File: config.mk
export PLATFORM = ihp-sg13g2
export DESIGN_NAME = ad9833_sweep_seq
export DESIGN_NICKNAME = d
export VERILOG_FILES = /design/src/rtl/ad9833_pkg.sv /design/src/rtl/ad9833_dwell_timer.sv /design/src/rtl/ad9833_sweep_seq.sv
export SDC_FILE = /design/constraint.sdc
export NUM_CORES = 1
export LEC_CHECK = 0
export BUFFER_PORTS_ARGS = -buffer_cell sg13g2_buf_2
export CAP_MARGIN = 30
export CORE_MARGIN = 18
export CORE_UTILIZATION = 55
export CTS_BUF_LIST = sg13g2_buf_8
export CTS_CLUSTER_DIAMETER = 80
export DETAILED_ROUTE_END_ITERATION = 7
export PLACE_DENSITY = 0.83
export SLEW_MARGIN = 20
export SYNTH_ARGS = -nofsm -noshare
export SYNTH_HDL_FRONTEND = slang
export SYNTH_SLANG_ARGS = --single-unit
File: constraint.sdc
create_clock -name clk -period 2.5 [get_ports clk]
set_input_delay 0.25 -clock clk [delete_from_list [all_inputs] [get_ports clk]]
set_output_delay 0.25 -clock clk [all_outputs]
set_load 0.005 [all_outputs]
File: src/rtl/ad9833_pkg.sv
// Shared state encoding, control word and frequency arithmetic for the AD9833 sweep sequencer.
package ad9833_pkg;

    localparam int          FREQ_W            = 28;
    localparam logic [15:0] AD9833_CTRL_FREQ0 = 16'h2000;

    typedef enum logic [2:0] {
        ST_IDLE,
        ST_SEND,
        ST_WAIT_DONE,
        ST_DWELL,
        ST_NEXT
    } state_t;

    // Frequency words wrap modulo 2^28 in either direction.
    function automatic logic [FREQ_W-1:0] freq_add(
        input logic [FREQ_W-1:0] base,
        input logic [FREQ_W-1:0] delta,
        input logic              down
    );
        freq_add = down ? (base - delta) : (base + delta);
    endfunction

endpackage

File: src/rtl/ad9833_dwell_timer.sv
// Dwell hold counter: load arms max(load_val,1) counting cycles; expired flags the last one.
// Load takes effect on the next edge; count only advances while the owner holds it high.
module ad9833_dwell_timer #(
    parameter int DWELL_W = 32
) (
    input  logic               clk,
    input  logic               rst_n,
    input  logic               load,
    input  logic [DWELL_W-1:0] load_val,
    input  logic               count,
    output logic               expired
);

    logic [DWELL_W-1:0] cnt;

    always_ff @(posedge clk or negedge rst_n) begin
        if (!rst_n) begin
            cnt <= '0;
        end else if (load) begin
            cnt <= (load_val == '0) ? DWELL_W'(1) : load_val;
        end else if (count && (cnt != '0)) begin
            cnt <= cnt - DWELL_W'(1);
        end
    end

    assign expired = (cnt <= DWELL_W'(1));

endmodule

File: src/rtl/ad9833_sweep_seq.sv
// Steps the AD9833 FREQ0 word from f_start by f_step, one serial frame per step, dwelling between frames.
// go is held from SEND entry until good_to_reset_go; AD9833_SWEEP_BIDIR_EN turns the one-shot sweep into a continuous up/down sweep.
module ad9833_sweep_seq
    import ad9833_pkg::*;
#(
    parameter int DWELL_W = 32,
    parameter int STEP_W  = 16
) (
    input  logic               clk,
    input  logic               rst_n,
    input  logic               start,
    input  logic               stop,
    input  logic [27:0]        f_start,
    input  logic [27:0]        f_step,
    input  logic [STEP_W-1:0]  n_steps,
    input  logic [DWELL_W-1:0] dwell,
    output logic               go,
    output logic [15:0]        control,
    output logic [27:0]        freq,
    input  logic               good_to_reset_go,
    input  logic               send_complete,
    output logic               busy,
    output logic               done,
    output logic [STEP_W-1:0]  step_idx
);

    state_t             state;
    state_t             state_nxt;
    logic [27:0]        f_step_q;
    logic [STEP_W-1:0]  n_steps_q;
    logic [DWELL_W-1:0] dwell_q;
    logic               abort_q;
    logic               abort_set;
    logic               launch;
    logic               step_up;
    logic               step_dn;
    logic               tmr_load;
    logic               tmr_expired;
`ifdef AD9833_SWEEP_BIDIR_EN
    logic               dir_down;
`endif

    ad9833_dwell_timer #(
        .DWELL_W (DWELL_W)
    ) u_dwell_timer (
        .clk      (clk),
        .rst_n    (rst_n),
        .load     (tmr_load),
        .load_val (dwell_q),
        .count    (state == ST_DWELL),
        .expired  (tmr_expired)
    );

    always_comb begin
        state_nxt = state;
        go        = 1'b0;
        done      = 1'b0;
        launch    = 1'b0;
        abort_set = 1'b0;
        step_up   = 1'b0;
        step_dn   = 1'b0;
        tmr_load  = 1'b0;
        case (state)
            ST_IDLE: begin
                if (start && !stop) begin
                    launch    = 1'b1;
                    state_nxt = ST_SEND;
                end
            end
            ST_SEND: begin
                // A frame in flight is never withdrawn; stop only takes effect after it completes.
                go        = 1'b1;
                abort_set = stop;
                if (good_to_reset_go) state_nxt = ST_WAIT_DONE;
            end
            ST_WAIT_DONE: begin
                abort_set = stop;
                if (send_complete) begin
                    if (abort_q || stop) begin
                        state_nxt = ST_IDLE;
                    end else begin
                        tmr_load  = 1'b1;
                        state_nxt = ST_DWELL;
                    end
                end
            end
            ST_DWELL: begin
                if (stop)             state_nxt = ST_IDLE;
                else if (tmr_expired) state_nxt = ST_NEXT;
            end
            ST_NEXT: begin
                if (stop) begin
                    state_nxt = ST_IDLE;
                end else begin
`ifdef AD9833_SWEEP_BIDIR_EN
                    // Reflect at both ends; a zero-length sweep just resends f_start.
                    state_nxt = ST_SEND;
                    if (n_steps_q != '0) begin
                        if (!dir_down) begin
                            if (step_idx < n_steps_q) step_up = 1'b1;
                            else                      step_dn = 1'b1;
                        end else begin
                            if (step_idx != '0) step_dn = 1'b1;
                            else                step_up = 1'b1;
                        end
                    end
`else
                    if (step_idx < n_steps_q) begin
                        step_up   = 1'b1;
                        state_nxt = ST_SEND;
                    end else begin
                        done      = 1'b1;
                        state_nxt = ST_IDLE;
                    end
`endif
                end
            end
            default: state_nxt = ST_IDLE;
        endcase
    end

    always_ff @(posedge clk or negedge rst_n) begin
        if (!rst_n) begin
            state     <= ST_IDLE;
            freq      <= '0;
            step_idx  <= '0;
            f_step_q  <= '0;
            n_steps_q <= '0;
            dwell_q   <= '0;
            abort_q   <= 1'b0;
        end else begin
            state <= state_nxt;
            if (state == ST_IDLE)  abort_q <= 1'b0;
            else if (abort_set)    abort_q <= 1'b1;
            if (launch) begin
                freq      <= f_start;
                step_idx  <= '0;
                f_step_q  <= f_step;
                n_steps_q <= n_steps;
                dwell_q   <= dwell;
            end else if (step_up) begin
                freq     <= freq_add(freq, f_step_q, 1'b0);
                step_idx <= step_idx + STEP_W'(1);
            end else if (step_dn) begin
                freq     <= freq_add(freq, f_step_q, 1'b1);
                step_idx <= step_idx - STEP_W'(1);
            end
        end
    end

`ifdef AD9833_SWEEP_BIDIR_EN
    always_ff @(posedge clk or negedge rst_n) begin
        if (!rst_n)                  dir_down <= 1'b0;
        else if (launch)             dir_down <= 1'b0;
        else if (step_up || step_dn) dir_down <= step_dn;
    end
`endif

    assign busy    = (state != ST_IDLE);
    assign control = AD9833_CTRL_FREQ0;

endmodule

==> metrics, run 1 <==
WL/cell 26.6 um; endpoint class of the critical path flop; DR pass1 iterations 4; GRT overflow 0; IO buf count 156; # Taps 0; Max Freq 447 MHz; reg2reg path depth 11; DIE HEIGHT 207 um; placer congestion estimate 0.555; Netlist Area Pre-Place 0.0160 mm2; Seq/Total Area, Yosys 47.7%; crit path max fanout 7; CP endpoint step_idx[14]; Tot GR Track Use 10.2%; Worst setup SP type flop; fin area 0.0186 mm2; Metal3 WL 13900 um; I/O pin cnt 173; Synth-to-Final Area Change 16.4%; worst r2r src step_idx[8]; kind of critical path flop to flop; setup_tns 0 ns; ANT cells 0; initial antenna violation count 0; Site Rows 44; Max-Cap Viols 0; worst-skew pair later-pin latency 0.31 ns; Slew @ Worst Pin 0.483 ns; number of global-route vias before repair 7743; Core Area 0.0283 mm2; Period minus WS final 2.24 ns; Avg Cell Area, Syn 15.8 um2; Post-DP HPWL 25600 um; Max clock buf depth 3; status finished with violations; synth unique cells 37; Metal2 wire length 17800 um; vias per cell 6.22; H-tree depth 5; Gate Count Post-Synth 1013; Yosys reg bits 156; Chip Width 207 um; post-route ant nets 0; required time of the critical path 2.69 ns; reg2reg setup slack 0.26 ns; clk sinks 156; Metal4 wire len 1010 um; max-fanout violation count 1; number of fillers in the final layout 1393; Max Clock Skew 0.0138 ns; CTS buffer count 49; via count 7669; fraction of layout cells with a size suffix above 1 17.8%; Synthesis Warnings 1; PostCTS Resize Cnt 0; Post-DP Area 0.0175 mm2; final-stage net count 1341; Critical Path Source step_idx[8]; Peak VDD IR 9.38 mV; ys flop type dfrbpq_1; Hold Fails Final Rpt 0; CTS tree built; CTS Hold Buffers Added 0; Initial DRC Count 502; final worst-path cycle share 89.5%; clock root cell buf_8; Arr. time, crit path 2.43 ns; first-pass GRT wire length 50800 um; reg2reg end step_idx[14]; Post CTS Setup Buffer Count 0; pin count of the biggest net entering global routing 17; clock-pin slew on the worst setup and hold paths 0.03 ns; Starting Density 56.5%; P_leak 0.724 uW; Post-Route WL 32700 um; Hold Slack 0.107 ns; max-slew violation count 0; die area 0.0427 mm2; Remaining DRCs 0; HP Class input pin to flop; RSZ-0062 raised after global routing no; failing checks max-fanout violations; PD cells 572 mW/mm2; final setup violation count 0; Rel. slew slack 80.7%
==> worst max-delay path, stage by stage (launching register included) <==
cell	delay, ns
dfrbpq_1	0.22
and2_1	0.16
a221oi_1	0.19
a221oi_1	0.08
o21ai_1	0.11
and3_1	0.15
o21ai_1	0.10
a21o_1	0.22
nor4_2	0.35
and3_1	0.24
nand3_1	0.14
mux2_1	0.16
==> through the flow <==
step                      utilization [%]  setup slack, ns  power [uW]  std cells
final                                65.8            0.262       10700       1233
after global routing                 65.8           0.0438       11200       1233
after CTS                            65.8            0.272       10700       1233
after detailed placement             61.6            0.331        8440       1180
after global placement               61.6            0.453        8330       1180
after floorplan                         -            0.592        7580       1027
==> layout by cell type (no fill, tap or decap), types with 8 or more instances in the layout <==
master    count
mux2_1       59
buf_2       159
xnor2_1      50
a22oi_1      11
nor2_1       95
nand4_1      19
dfrbpq_1    156
buf_1        75
nor4_1       19
nor3_1       26
a221oi_1     15
or2_1        19
tielo        15
nand2b_1     22
buf_8        49
xor2_1       15
nand2_1     103
o21ai_1     107
and2_1       17
inv_1        58
a21oi_1      62
nand3b_1      8
nand3_1      29
a21o_1        9
==> Yosys cell counts (15+ instances only) <==
master / n / share of area (%)
a21oi_1: 62 / 3.5
nor2_1: 95 / 4.3
xnor2_1: 50 / 4.5
nand2_1: 103 / 4.7
or2_1: 19 / 1.1
nor4_1: 19 / 1.3
a221oi_1: 15 / 1.4
and2_1: 17 / 0.96
nand3_1: 29 / 1.6
nand4_1: 19 / 1.3
nand2b_1: 22 / 1.2
mux2_1: 59 / 6.7
xor2_1: 15 / 1.4
dfrbpq_1: 156 / 48
o21ai_1: 107 / 6.1
buf_1: 66 / 3.0
inv_1: 54 / 1.8
nor3_1: 26 / 1.5
==> sequential cells by signal, indices dropped and copies added (netlist names) <==
register	flops
step_idx	16
dwell_q	32
freq	28
abort_q	1
u_dwell_timer.cnt	32
state	3
f_step_q	28
n_steps_q	16
==> final cells by class <==
cell class                 instances  area [um2]  share of cell area, %
multi-input combinational        720        7430                   39.8
inverter                          54         294                   1.58
sequential                       156        7640                   41.0
clock buffer                      49        1160                   6.20
clock inverter                     4        21.8                  0.117
timing repair buffer             234        1990                   10.7
tie                               16         116                  0.623
==> cells by family after synthesis <==
family	after synthesis	synth area share [%]
AOI/OAI and AO/OA	207	12.7
xor gates and xnor gates	65	5.89
buffers and inverters	135	5.84
DFF	156	47.7
muxes	59	6.68
other	2	0.0906
and+or+nand+nor	389	21.1
==> where the power goes <==
group / internal (uW) / switching, uW / total [uW]
sequential: 4860 / 742 / 5600
clock: 1440 / 767 / 2200
combinational: 1400 / 1470 / 2860
==> layer usage <==
layer / global-route usage (%) / vias to the layer above / share of wire, %
Metal2: 26.0 / 3487 / 54
Metal4: 0.167 / 0 / 3.1
Metal3: 15.6 / 182 / 43
Metal5: 0 / - / 0
Metal1: - / 4000 / -
==> how the worst min path moves through the flow <==
stage,slack (ns),end,from,depth (start not counted)
finish,0.11,n_steps_q[2],n_steps[2],3
global placement,0.27,abort_q,abort_q,2
floorplan,0.26,abort_q,abort_q,2
detailed placement,0.27,abort_q,abort_q,2
global route,0.06,freq[3],f_start[3],3
CTS,0.08,freq[3],f_start[3],3
(Power assumes the default switching activity.)
==> run 2: changes to the inputs <==
Settings changed: CELL_PAD_IN_SITES_DETAIL_PLACEMENT set to 2, CELL_PAD_IN_SITES_GLOBAL_PLACEMENT set to 2, CORE_UTILIZATION 55 to 38, GPL_ROUTABILITY_DRIVEN set to 0, PLACE_DENSITY 0.83 to 0.87.
==> metrics, run 2 (synthesis results as in run 1) <==
max-fanout violation count 1; post-route ant nets 0; clock root cell buf_8; max-slew violation count 0; Arr. time, crit path 2.47 ns; Max Freq 438 MHz; RSZ-0062 raised after global routing no; H-tree depth 5; Synth-to-Final Area Change 16.9%; CTS buffer count 49; Post-DP HPWL 31100 um; CP bufs+invs 0; Post-Layout Cell Count 1242; Post-Route WL 39800 um; placed insts 1189; Max Clock Skew 0.00725 ns; Slew @ Worst Pin 0.410 ns; endpoint class of the critical path flop; Remaining DRCs 0; WL/cell 32.0 um; Starting Density 38.3%; vias per cell 6.24; Max clock buf depth 3; commonest non-fill, non-tap cells in the layout buf_2, dfrbpq_1, o21ai_1; Chip Width 241 um; P_leak 1.52 uW; via count 7745; Worst setup SP type flop; crit path max fanout 7; max incr delay on CP 0.34 ns; Tot GR Track Use 9.07%; final-stage net count 1350; clk sinks 156; GRT overflow 0; biggest regs dwell_q: 32 flops, u_dwell_timer.cnt: 32 flops; Max-Cap Viols 0; fraction of layout cells with a size suffix above 1 18.5%; required time of the critical path 2.69 ns; PD cells 580 mW/mm2; Core Area 0.0418 mm2; status finished with violations; DR pass1 iterations 4; Comb power frac 27.6%; CTS Hold Buffers Added 0; Post CTS Setup Buffer Count 0; first-pass GRT wire length 61500 um; IO buf count 156; CTS tree built; Seq pwr share 51.9%; Net Sw Frac 29.0%; Initial DRC Count 347; Slowest-stage cell, CP nor4_2; worst-skew pair later-pin latency 0.31 ns; NetSw 3150 uW; total internal power 7710 uW; largest delay contributor family on the critical path simple AND/OR/NAND/NOR gates; hold path cells 3; HP Class input pin to flop; I/O pin cnt 173; number of fillers in the final layout 2747; critical path depth 11; number of global-route vias before repair 8627; initial antenna violation count 0; reg2reg path depth 11; Site Rows 54; # Taps 0; final setup violation count 0; Peak VDD IR 10.6 mV; kind of critical path flop to flop; DIE HEIGHT 241 um; die area 0.0582 mm2; crit path cell chain and2_1 -> a221oi_1 -> a221oi_1 -> o21ai_1 -> and3_1 -> o21ai_1 -> a21o_2 -> nor4_2 -> and3_1 -> nand3_1 -> mux2_1; Period minus WS final 2.28 ns; clock-pin slew on the worst setup and hold paths 0.03 ns; ANT cells 0; final worst-path cycle share 91.3%; Hold Fails Final Rpt 0; commonest non-fill, non-tap cell in the layout buf_2; Clock Power Share 20.5%; setup_tns 0 ns; failing checks max-fanout violations; Rel. slew slack 83.7%; pin count of the biggest net entering global routing 17
[run 2: path summary, 6_finish.rpt]
kind                             start       endpoint  slack (ns)
hold reg to reg                abort_q        abort_q        0.29
min in group asynchronous        rst_n     dwell_q[3]        0.23
hold / removal             n_steps[13]  n_steps_q[13]        0.10
setup / recovery           step_idx[8]   step_idx[14]        0.22
setup reg to reg           step_idx[8]   step_idx[14]        0.22
max in group asynchronous        rst_n    step_idx[0]        1.51
[run 2: final cells by class]
class / instances / area (um2) / area share [%]
clock inverters: 4 / 21.8 / 0.116
flip-flops and latches: 156 / 7640 / 40.8
clock buffers: 49 / 1160 / 6.17
inverters: 54 / 294 / 1.57
multi-input cells: 720 / 7430 / 39.7
tie cells: 16 / 116 / 0.620
repair buffers: 243 / 2070 / 11.1
[run 2: metrics by stage]
| step | worst slack (ns) | instance area (um2) | power (uW) | hold WS, ns | utilization, % |
|---|---|---|---|---|---|
| detailed placement | 0.226 | 17600 | 8630 | 0.281 | 42.0 |
| floorplan | 0.592 | 16100 | 7580 | 0.259 | - |
| global route | 0.0330 | 18700 | 11500 | 0.0798 | 44.8 |
| global placement | 0.386 | 17600 | 8450 | 0.278 | 42.0 |
| CTS | 0.110 | 18700 | 10900 | 0.0810 | 44.8 |
| finish | 0.218 | 18700 | 10900 | 0.105 | 44.8 |
[run 2: worst min-delay path, stage by stage]
cell	delay (ns)
buf_2	0.06
nand2_1	0.03
o21ai_1	0.04
[run 2: per-layer routing]
metal	part of all wire, %	track usage [%]	routed length [um]
Metal5	0	0	0
Metal4	1.5	0	589
Metal3	42	13.6	16600
Metal2	57	23.7	22500
[run 2: what timing repair did]
action	in CTS	in global routing
endpoints found under the hold margin	0	0
gates resized for setup	0	3
setup endpoints to repair	0	9
[run 2: power by group through the flow]
stage / logic, uW / registers [uW] / clock network (uW)
finish: 3000 / 5640 / 2230
global route: 3340 / 5770 / 2380
CTS: 3010 / 5660 / 2260
detailed placement: 2970 / 5670 / 0
global placement: 2830 / 5620 / 0
floorplan: 2290 / 5280 / 0
==> run 3: changes to the inputs <==
Settings changed: CORE_MARGIN 18 to unset.
==> metrics, run 3 (synthesis results as in run 1) <==
RSZ-0062 raised after global routing no; clock-pin slew on the worst setup and hold paths 0.03 ns; DR pass1 iterations 4; Worst setup SP type flop; Final WS setup 0.195 ns; I/O pin cnt 173; ANT cells 0; Sequential cell area 0.00764 mm2; Place WS 0.231 ns; Starting Density 39.0%; Metal2 wire length 23100 um; Metal3 WL 16600 um; worst-skew pair later-pin latency 0.31 ns; Peak VDD IR 10.7 mV; Post-DP HPWL 31600 um; post-route ant nets 0; WL/cell 32.6 um; Initial DRC Count 400; clk sinks 156; Comb power frac 27.5%; Slew @ Worst Pin 0.518 ns; Core Area 0.0411 mm2; Synth-to-Final Area Change 16.9%; Max-Cap Viols 0; # Taps 0; max-fanout violation count 1; Chip Width 240 um; CTS buffer count 49; biggest regs dwell_q: 32 flops, u_dwell_timer.cnt: 32 flops; max-slew violation count 0; pin count of the biggest net entering global routing 17; Post-Route WL 40300 um; H-tree depth 5; final worst-path cycle share 92.2%; final setup violation count 0; GRT overflow 0; P_leak 1.47 uW; clock root cell buf_8; Post-Layout Cell Count 1237; vias per cell 6.25; IO buf count 156; Arr. time, crit path 2.47 ns; HP Class input pin to flop; setup_tns 0 ns; number of fillers in the final layout 2697; status finished with violations; Net Sw Frac 29.1%; Max clock buf depth 3; Clock Power Share 20.6%; area of the multi-input gates 0.00743 mm2; Remaining DRCs 0; commonest non-fill, non-tap cell in the layout buf_2; Post CTS Setup Buffer Count 0; DIE HEIGHT 240 um; Top Layer Used Metal4; kind of critical path flop to flop; reg2reg setup slack 0.20 ns; placed insts 1184; failing checks max-fanout violations; number of global-route vias before repair 8584; Rel. slew slack 79.3%; NetSw 3170 uW; die area 0.0578 mm2; Seq pwr share 51.9%; required time of the critical path 2.67 ns; Tot GR Track Use 9.21%; endpoint class of the critical path flop; Max Clock Skew 0.0116 ns; initial antenna violation count 0; PD cells 581 mW/mm2; Site Rows 53; commonest non-fill, non-tap cells in the layout buf_2, dfrbpq_1, o21ai_1; CTS Hold Buffers Added 0; Hold Fails Final Rpt 0; final core utilization 45.6%; fraction of layout cells with a size suffix above 1 18.7%; CTS tree built; Period minus WS final 2.30 ns; total internal power 7710 uW; Max Freq 434 MHz; PostCTS Resize Cnt 0; final-stage net count 1345; Metal4 wire len 595 um; via count 7726; first-pass GRT wire length 62400 um; crit path max fanout 8
run 3: path summary, 6_finish.rpt:
check,startpoint,to,cells past startpoint
max,u_dwell_timer.cnt[5],u_dwell_timer.cnt[8],13
min,n_steps[7],n_steps_q[7],3
max reg2reg,u_dwell_timer.cnt[5],u_dwell_timer.cnt[8],13
min reg2reg,abort_q,abort_q,2
max in group asynchronous,rst_n,freq[20],4
min in group asynchronous,rst_n,f_step_q[9],1
run 3: final cells by class:
| type | count | area share (%) |
|---|---|---|
| repair buffers | 238 | 11.0 |
| flip-flops and latches | 156 | 40.8 |
| clock inverters | 4 | 0.116 |
| multi-input cells | 720 | 39.7 |
| tie cells | 16 | 0.620 |
| clock buffers | 49 | 6.17 |
| inverters | 54 | 1.57 |
run 3: critical path, cell delays in order, from the launching register on:
cell	delay (ns)
dfrbpq_1	0.19
or4_1	0.25
nor4_2	0.26
nand2_1	0.14
nor2_2	0.14
nand2_2	0.11
nor2b_2	0.10
and2_1	0.16
a21oi_1	0.22
buf_2	0.18
buf_1	0.15
nand2_1	0.07
xor2_1	0.12
o21ai_1	0.08
run 3: layer usage:
layer   up-vias  global-route usage, %
Metal2     3624                   24.4
Metal1     4012                      -
Metal3       90                   13.5
Metal5        -                      0
Metal4        0                 0.0982
run 3: metrics by stage:
step | power, uW | hold WS (ns) | cell area [um2]
final | 10900 | 0.106 | 18700
after global placement | 8440 | 0.274 | 17500
after global routing | 11500 | 0.0762 | 18700
after detailed placement | 8630 | 0.283 | 17500
after CTS | 10900 | 0.0825 | 18700
after floorplan | 7580 | 0.259 | 16100
run 3: power groups by stage:
| stage | combinational [uW] | sequential (uW) | clock [uW] |
|---|---|---|---|
| final | 2990 | 5650 | 2240 |
| after global routing | 3350 | 5770 | 2380 |
| after floorplan | 2290 | 5280 | 0 |
| after detailed placement | 2970 | 5670 | 0 |
| after global placement | 2820 | 5620 | 0 |
| after CTS | 3010 | 5650 | 2260 |
